<file path="src/rtl/core_hazard_ctrl.sv">
// core_hazard_ctrl
//   Hazard and sequencing controller for the 5-stage RV32I pipeline.
//   Detects load-use hazards, produces stall/bubble/flush controls,
//   registers ALU operand-forwarding selects, arbitrates PC redirects
//   (EX branch/JALR over ID JAL), freezes the pipe while the data-memory
//   port is busy and counts stall cycles (saturating).
// Ports:
//   i_clk, i_rst_n               clock, asynchronous active-low reset
//   i_id_*                       ID-stage sources, use bits, JAL and target
//   i_ex_*                       EX-stage valid/wen/load/rd, taken flag, target
//   i_mem_*                      MEM-stage valid/wen/rd
//   i_dmem_req, i_dmem_ack       data-memory access outstanding / completion
//   o_stall_if/id/ex             hold PC, IF-ID, ID-EX and EX-MEM registers
//   o_bubble_ex, o_flush_id      load NOP into ID-EX / IF-ID on the next edge
//   o_fwd_a, o_fwd_b             00 regfile, 01 MEM result, 10 WB result
//   o_redirect, o_redirect_pc    PC redirect request and target
//   o_stall_cnt                  saturating count of cycles with o_stall_if=1
module core_hazard_ctrl #(
  parameter int FLUSH_CYCLES = 1,
  parameter int CNT_W        = 32
) (
  input  logic             i_clk,
  input  logic             i_rst_n,
  input  logic             i_id_valid,
  input  logic [4:0]       i_id_rs1,
  input  logic [4:0]       i_id_rs2,
  input  logic             i_id_use_rs1,
  input  logic             i_id_use_rs2,
  input  logic             i_id_jal,
  input  logic [31:0]      i_id_jal_target,
  input  logic             i_ex_valid,
  input  logic             i_ex_wen,
  input  logic             i_ex_is_load,
  input  logic [4:0]       i_ex_rd,
  input  logic             i_ex_branch_jalr,
  input  logic [31:0]      i_ex_target,
  input  logic             i_mem_valid,
  input  logic             i_mem_wen,
  input  logic [4:0]       i_mem_rd,
  input  logic             i_dmem_req,
  input  logic             i_dmem_ack,
  output logic             o_stall_if,
  output logic             o_stall_id,
  output logic             o_stall_ex,
  output logic             o_bubble_ex,
  output logic             o_flush_id,
  output logic [1:0]       o_fwd_a,
  output logic [1:0]       o_fwd_b,
  output logic             o_redirect,
  output logic [31:0]      o_redirect_pc,
  output logic [CNT_W-1:0] o_stall_cnt
);

  typedef enum logic [1:0] {
    ST_RUN     = 2'd0,
    ST_LDSTALL = 2'd1,
    ST_FLUSH   = 2'd2,
    ST_MEMWAIT = 2'd3
  } state_t;

  localparam logic [2:0] FLUSH_INIT = 3'(FLUSH_CYCLES);

  state_t           state_q, state_d;
  state_t           saved_q, saved_d;
  state_t           eval_state;
  logic [2:0]       flush_cnt_q, flush_cnt_d;
  logic [1:0]       fwd_a_q, fwd_a_d;
  logic [1:0]       fwd_b_q, fwd_b_d;
  logic [CNT_W-1:0] stall_cnt_q, stall_cnt_d;

  logic ex_wr_ok, mem_wr_ok;
  logic ex_m1, ex_m2, mem_m1, mem_m2;
  logic mem_wait, ex_redirect, load_use, id_jal;
  logic [1:0] sel_a, sel_b;

  // Stage producers are only eligible when valid, writing, and not x0.
  assign ex_wr_ok  = i_ex_valid  & i_ex_wen  & (i_ex_rd  != 5'd0);
  assign mem_wr_ok = i_mem_valid & i_mem_wen & (i_mem_rd != 5'd0);

  assign ex_m1  = i_id_use_rs1 & ex_wr_ok  & (i_ex_rd  == i_id_rs1);
  assign ex_m2  = i_id_use_rs2 & ex_wr_ok  & (i_ex_rd  == i_id_rs2);
  assign mem_m1 = i_id_use_rs1 & mem_wr_ok & (i_mem_rd == i_id_rs1);
  assign mem_m2 = i_id_use_rs2 & mem_wr_ok & (i_mem_rd == i_id_rs2);

  // A matching EX producer will be in MEM when the consumer reaches EX (01);
  // a matching MEM producer will be in WB (10). EX is the younger value.
  assign sel_a = (ex_m1 & ~i_ex_is_load) ? 2'b01 : (mem_m1 ? 2'b10 : 2'b00);
  assign sel_b = (ex_m2 & ~i_ex_is_load) ? 2'b01 : (mem_m2 ? 2'b10 : 2'b00);

  assign mem_wait    = i_dmem_req & ~i_dmem_ack;
  assign ex_redirect = i_ex_valid & i_ex_branch_jalr;
  assign load_use    = i_ex_is_load & (ex_m1 | ex_m2);
  assign id_jal      = i_id_valid & i_id_jal;

  // On the ack cycle the frozen state is resumed and evaluated in-cycle.
  assign eval_state = (state_q == ST_MEMWAIT) ? saved_q : state_q;

  always_comb begin
    o_stall_if    = 1'b0;
    o_stall_id    = 1'b0;
    o_stall_ex    = 1'b0;
    o_bubble_ex   = 1'b0;
    o_flush_id    = 1'b0;
    o_redirect    = 1'b0;
    o_redirect_pc = 32'd0;
    state_d       = state_q;
    saved_d       = saved_q;
    flush_cnt_d   = flush_cnt_q;
    fwd_a_d       = fwd_a_q;
    fwd_b_d       = fwd_b_q;

    // Outputs are forced idle while reset is held so the pipe sees no
    // controls even with non-idle inputs.
    if (i_rst_n) begin
      if (mem_wait) begin
        o_stall_if = 1'b1;
        o_stall_id = 1'b1;
        o_stall_ex = 1'b1;
        state_d    = ST_MEMWAIT;
        saved_d    = eval_state;
      end else begin
        if (ex_redirect) begin
          o_redirect    = 1'b1;
          o_redirect_pc = i_ex_target;
          o_flush_id    = 1'b1;
          o_bubble_ex   = 1'b1;
          flush_cnt_d   = FLUSH_INIT;
          state_d       = (FLUSH_CYCLES > 0) ? ST_FLUSH : ST_RUN;
        end else if (load_use) begin
          o_stall_if  = 1'b1;
          o_stall_id  = 1'b1;
          o_bubble_ex = 1'b1;
          state_d     = ST_LDSTALL;
        end else if (id_jal && eval_state != ST_FLUSH) begin
          // LDSTALL behaves as RUN here: EX holds a bubble and ID is live.
          o_redirect    = 1'b1;
          o_redirect_pc = i_id_jal_target;
          o_flush_id    = 1'b1;
          flush_cnt_d   = FLUSH_INIT;
          state_d       = (FLUSH_CYCLES > 0) ? ST_FLUSH : ST_RUN;
        end else if (eval_state == ST_FLUSH) begin
          o_flush_id  = 1'b1;
          flush_cnt_d = flush_cnt_q - 3'd1;
          state_d     = (flush_cnt_q <= 3'd1) ? ST_RUN : ST_FLUSH;
        end else begin
          state_d = ST_RUN;
        end

        if (o_bubble_ex || o_flush_id) begin
          fwd_a_d = 2'b00;
          fwd_b_d = 2'b00;
        end else begin
          fwd_a_d = sel_a;
          fwd_b_d = sel_b;
        end
      end
    end
  end

  always_comb begin
    stall_cnt_d = stall_cnt_q;
    if (o_stall_if && (stall_cnt_q != {CNT_W{1'b1}})) begin
      stall_cnt_d = stall_cnt_q + 1'b1;
    end
  end

  always_ff @(posedge i_clk or negedge i_rst_n) begin
    if (!i_rst_n) begin
      state_q     <= ST_RUN;
      saved_q     <= ST_RUN;
      flush_cnt_q <= 3'd0;
      fwd_a_q     <= 2'b00;
      fwd_b_q     <= 2'b00;
      stall_cnt_q <= '0;
    end else begin
      state_q     <= state_d;
      saved_q     <= saved_d;
      flush_cnt_q <= flush_cnt_d;
      fwd_a_q     <= fwd_a_d;
      fwd_b_q     <= fwd_b_d;
      stall_cnt_q <= stall_cnt_d;
    end
  end

  assign o_fwd_a     = fwd_a_q;
  assign o_fwd_b     = fwd_b_q;
  assign o_stall_cnt = stall_cnt_q;

endmodule

</file>
<file path="config.mk">
export PLATFORM = ihp-sg13g2
export DESIGN_NAME = core_hazard_ctrl
export DESIGN_NICKNAME = d
export VERILOG_FILES = /design/src/rtl/core_hazard_ctrl.sv
export SDC_FILE = /design/constraint.sdc
export NUM_CORES = 1
export LEC_CHECK = 0
export BUFFER_PORTS_ARGS = -buffer_cell sg13g2_buf_4
export CAP_MARGIN = 20
export CORE_MARGIN = 20
export CORE_UTILIZATION = 41
export CTS_CLUSTER_DIAMETER = 200
export DETAILED_ROUTE_END_ITERATION = 12
export GPL_TIMING_DRIVEN = 1
export PLACE_DENSITY_LB_ADDON = 0.12
export SLEW_MARGIN = 20
export SYNTH_ARGS = -nofsm -noshare
export SYNTH_HDL_FRONTEND = slang
export SYNTH_SLANG_ARGS = --single-unit
</file>
<file path="constraint.sdc">
create_clock -name i_clk -period 2.8 [get_ports i_clk]
set_input_delay 0.7 -clock i_clk [delete_from_list [all_inputs] [get_ports i_clk]]
set_output_delay 0.7 -clock i_clk [all_outputs]
set_load 0.02 [all_outputs]
</file>
# Word-level counts from Yosys, hierarchy flattened
# Cells that the tools add are included.
# totals
ff_bits	43
latchBits	0
mem_bits_rw	0
romBits	0
out_inout_bits	74
word_cells	95
memories	0
# classes
addsub	2
n_mul	0
div_mod_pow	0
n_lt_le_gt_ge	1
eq_ne	9
shift	0
mux	46
n_bitwise	22
reduce_logical	9
# ops
cell	count
32-bit two-way mux	5
32-bit by 1-bit adder with 32-bit output (second input constant)	1
32-bit inequality test (second input constant)	1
2-bit two-way mux	13
1-bit two-way mux	24
5-bit == test	4
1-bit AND	18
3-bit two-way mux	4
5-bit nonzero test	2
2-bit == test (second input constant)	2
2-bit inequality test (second input constant)	2
2-bit AND reduction	2
4-bit AND reduction	1
3-bit by 1-bit less-or-equal comparator with 1-bit output (second input constant)	1
1-bit inverter	3
3-bit nonzero test	1
3-bit by 1-bit subtractor with 3-bit output (second input constant)	1
1-bit logical AND	2
1-bit logical OR	1
1-bit bitwise OR	1

# Depth between registers and ports, before layout
# depth
ltp_word	12
depth_mapped	9
ltp_nobuf	7

# Worst setup path before layout
# No wires, ideal clock.
# synth_timing
kind	input to output
start	input port i_id_rs1[4]
end	output port o_redirect_pc[10]
arrival_ps	1763
path_slack_ps	337
path_stages	9
n_path_buf	3
cell_sequence	xnor2_1 and2_1 a22oi_1 buf_4 o21ai_1 or4_1 buf_2 buf_2 o21ai_1
# synth_between
elab_chain_cells	8
# synth_lines
element	line	text
start, declared	25	input logic [4:0] i_id_rs1,
5-bit == test	80	assign ex_m1 = i_id_use_rs1 & ex_wr_ok & (i_ex_rd == i_id_rs1);
1-bit AND	80	
1-bit bitwise OR	92	assign load_use = i_ex_is_load & (ex_m1 | ex_m2);
1-bit AND	92	
32-bit two-way mux	129	end else if (load_use) begin
32-bit two-way mux	122	if (ex_redirect) begin
32-bit two-way mux	115	if (mem_wait) begin
32-bit two-way mux	114	if (i_rst_n) begin
end, declared	50	output logic [31:0] o_redirect_pc,
# No other way between the ends.

# Final worst setup path
# layout_timing
start	input port i_ex_rd[4]
end	output port o_redirect_pc[13]
# layout_between
elab_chain_cells	10
elab_cells_between_ends	14
cone_classes	eq/ne (2); mux (4); bitwise (7); reduce/logical (1)
# layout_lines
element	line	text
start, declared	34	input logic [4:0] i_ex_rd,
5-bit nonzero test	77	assign ex_wr_ok = i_ex_valid & i_ex_wen & (i_ex_rd != 5'd0);
1-bit AND	77	
1-bit AND, on equally long branches (2 in series)	80, 81	
1-bit bitwise OR (*)	92	
1-bit AND (*)	92	
32-bit two-way mux (*)	129	
32-bit two-way mux (*)	122	
32-bit two-way mux (*)	115	
32-bit two-way mux (*)	114	
# Mark *: on every way between the ends. The rest lies on a longest branch, timed or not.

==> metrics.cfg <==
[routing]
viasPerCell=5.46
ant_nets=0
wl_um=15300
detail_route.drc_violations=0
drt_iter0_drc=188
post_drt_wl_per_cell_um=26.8
num_vias=3119
dr.pass1.iters=4

[sta]
setup_viol=0
rsz0062_at_grt=no
fmax_mhz=376
tightest_slew_ps=408
relSlewSlack=0.837
finClkSkew_ps=3.61
hold_viol=0
tns_ps=0
final_max_slew_viol_count=0
drv_fanout=0
post-route-period-util=0.950
fin_crit_ps=2660

[die]
core_um2=12400
row_count=29
tapCellCount=0
io-pin-count=172
die-area_um2=23600
die_w_um=154
floorplan.initialDensity=0.427
die_h_um=154

[global_route]
grt_max_degree=9
antenna_found_initial=0
grtUsageTotal=0.0890
grt_pass1_wl_um=23400
grt_pass1_vias=3188
grt_overflow=0

[worst_hold_path]
hold_depth=2
hold_class=register to register
hp-start=o_fwd_a[1]$_DFFE_PN0P_
min_to=o_fwd_a[1]$_DFFE_PN0P_

[pwr]
leakagePower_nw=340
vdd_drop_max_v=0.00353
finalPower_mw=1.54
powerDensity_nw_per_um2=193

[synth]
synth_area_per_cell_um2=14.1
netlist_area_um2=5300
syn-num-nets=473
netlist_instances=375
ys_ff_latch=43
ys_seq_area_frac=0.398
synth.distinct_cells=31
ys.warnings.count=1

[placement]
hpwlAfterDp_um=13400
place_congestion=0.606
portBuffers=171
place_inst=557

[critical_path]
critPathArrivalTime_ps=1960
rr_worst_depth=7
reg2reg_slack_ps=1070
r2r-start=o_stall_cnt[8]$_DFFE_PN0P_
start_kind=input port
worst_setup_path_end_kind=output pin
critical_path_required_ps=2100
worstPathMaxFanout=8
rr_endpoint=o_stall_cnt[25]$_DFFE_PN0P_
crit_type=input port to output pin

[run]
maxCapViolCount=0

[cts]
clockRootBuffer=buf_4
clock-sinks=43
cts_buffer_depth=2
clk_pin_slew_ps=40
clk_latency_ps=230
cts_htree_levels=3
cts_buffers=9
cts_tree=built

[cells_and_area]
fin_cells=571
final_layout_size_suffix_gt1_frac=0.342
num_antenna_cells=0
syn2layout_area_growth_pct=51.2
layout.nets=666

[run_status]
status=complete, no violations

## layout make-up
| type | count | area [um2] |
|---|---|---|
| Clock buffer | 9 | 131 |
| Clock inverter | 5 | 27.2 |
| Fill cell | 652 | 4410 |
| Inverter | 45 | 245 |
| Multi-Input combinational cell | 273 | 2830 |
| Sequential cell | 43 | 2110 |
| Timing Repair Buffer | 196 | 2670 |
## kinds of logic (layout without fill, tap and decap cells)
logic type,after synthesis,count (layout),synth area share
XOR/XNOR,47,47,0.129
AO/OA/AOI/OAI,77,77,0.136
flip-flops,43,43,0.398
AND/OR/NAND/NOR,148,148,0.262
buffers and inverters,59,255,0.0726
multiplexers,1,1,0.00342
## through the flow
step | cell area (um2) | utilization | worst slack [ps] | hold WS (ps)
floorplan | 5300 | - | 337 | 280
global placement | 7820 | 0.630 | 87.1 | 280
detailed placement | 7820 | 0.630 | 0.473 | 280
CTS | 7990 | 0.644 | 23.6 | 293
global route | 8010 | 0.645 | 7.59 | 317
finish | 8010 | 0.645 | 140 | 288
## cell usage after synthesis
library cell	instances	area, um2
a21o_1	5	63.5
a21oi_1	7	63.5
a22oi_1	2	21.7
and2_1	18	163
and3_1	3	38.1
and4_1	2	29.0
and4_2	1	16.3
buf_1	5	36.3
buf_2	5	45.4
buf_4	4	58.1
dfrbpq_1	43	2110
inv_1	45	245
mux2_1	1	18.1
nand2_1	44	319
nand2b_1	8	72.6
nand3_1	14	127
nand4_1	13	142
nor2_1	16	116
nor2_2	1	10.9
nor2b_1	1	9.07
nor3_1	8	72.6
nor3_2	2	32.7
nor4_1	7	76.2
nor4_2	4	87.1
o21ai_1	63	572
or2_1	1	9.07
or2_2	1	10.9
or3_1	2	25.4
or4_1	2	29.0
xnor2_1	30	435
xor2_1	17	247
## cells in the final DEF (no fill, tap or decap)
master	instances
buf_4	180
o21ai_1	63
inv_1	50
nand2_1	43
dfrbpq_1	43
xnor2_1	30
buf_1	22
and2_1	18
xor2_1	17
nor2_1	16
nand3_1	14
nand4_1	13
nand2b_1	8
nor3_1	8
a21oi_1	7
nor4_2	6
a21o_1	5
nor4_1	5
and3_1	3
buf_2	3
a22oi_1	2
or4_1	2
and4_1	2
nor3_2	2
or3_1	2
nand2_2	1
nor2b_1	1
and4_2	1
or2_2	1
nor2_2	1
or2_1	1
mux2_1	1
## per-layer routing
metal | wire length, um | GRT usage | part of all wire
Metal4 | 359 | 0.00233 | 0.023
Metal3 | 6640 | 0.132 | 0.43
Metal5 | 0 | 0 | 0
Metal2 | 8300 | 0.234 | 0.54
## worst max-delay path by stage
stage | from | end | slack, ps | cells past startpoint
after global placement | i_ex_rd[2] | o_redirect_pc[18] | 90 | 10
after global routing | i_ex_rd[2] | o_redirect_pc[13] | 8 | 10
after detailed placement | i_ex_rd[2] | o_redirect_pc[13] | 0.5 | 10
final | i_ex_rd[4] | o_redirect_pc[13] | 140 | 10
after CTS | i_ex_rd[4] | o_redirect_pc[13] | 20 | 10
after floorplan | i_id_rs1[4] | o_redirect_pc[10] | 340 | 9
## state kept, by name (all words and copies together) (netlist names)
register	count
o_stall_cnt	32
flush_cnt_q	3
o_fwd_a	2
o_fwd_b	2
saved_q	2
state_q	2
## repair_timing
action / CTS / global route
hold buffers: 0 / 0
hold endpoints to repair: 0 / 0
endpoints found under the setup margin: 1 / 18
gates resized for setup: 1 / 4
setup buffers: 0 / 0
pin swaps: 0 / 1
## report_power, final
part | internal, mW | switching [mW] | total, mW
Combinational | 0.178 | 0.152 | 0.330
Clock | 0.123 | 0.136 | 0.259
Sequential | 0.915 | 0.0396 | 0.955
## critical path: stages
cell	delay, ps
buf_4	80
xor2_1	130
nor4_2	80
a22oi_1	100
o21ai_1	120
or4_1	240
buf_2	130
buf_2	130
o21ai_1	130
buf_4	140
Note: power is estimated with default switching activity, not from simulation.
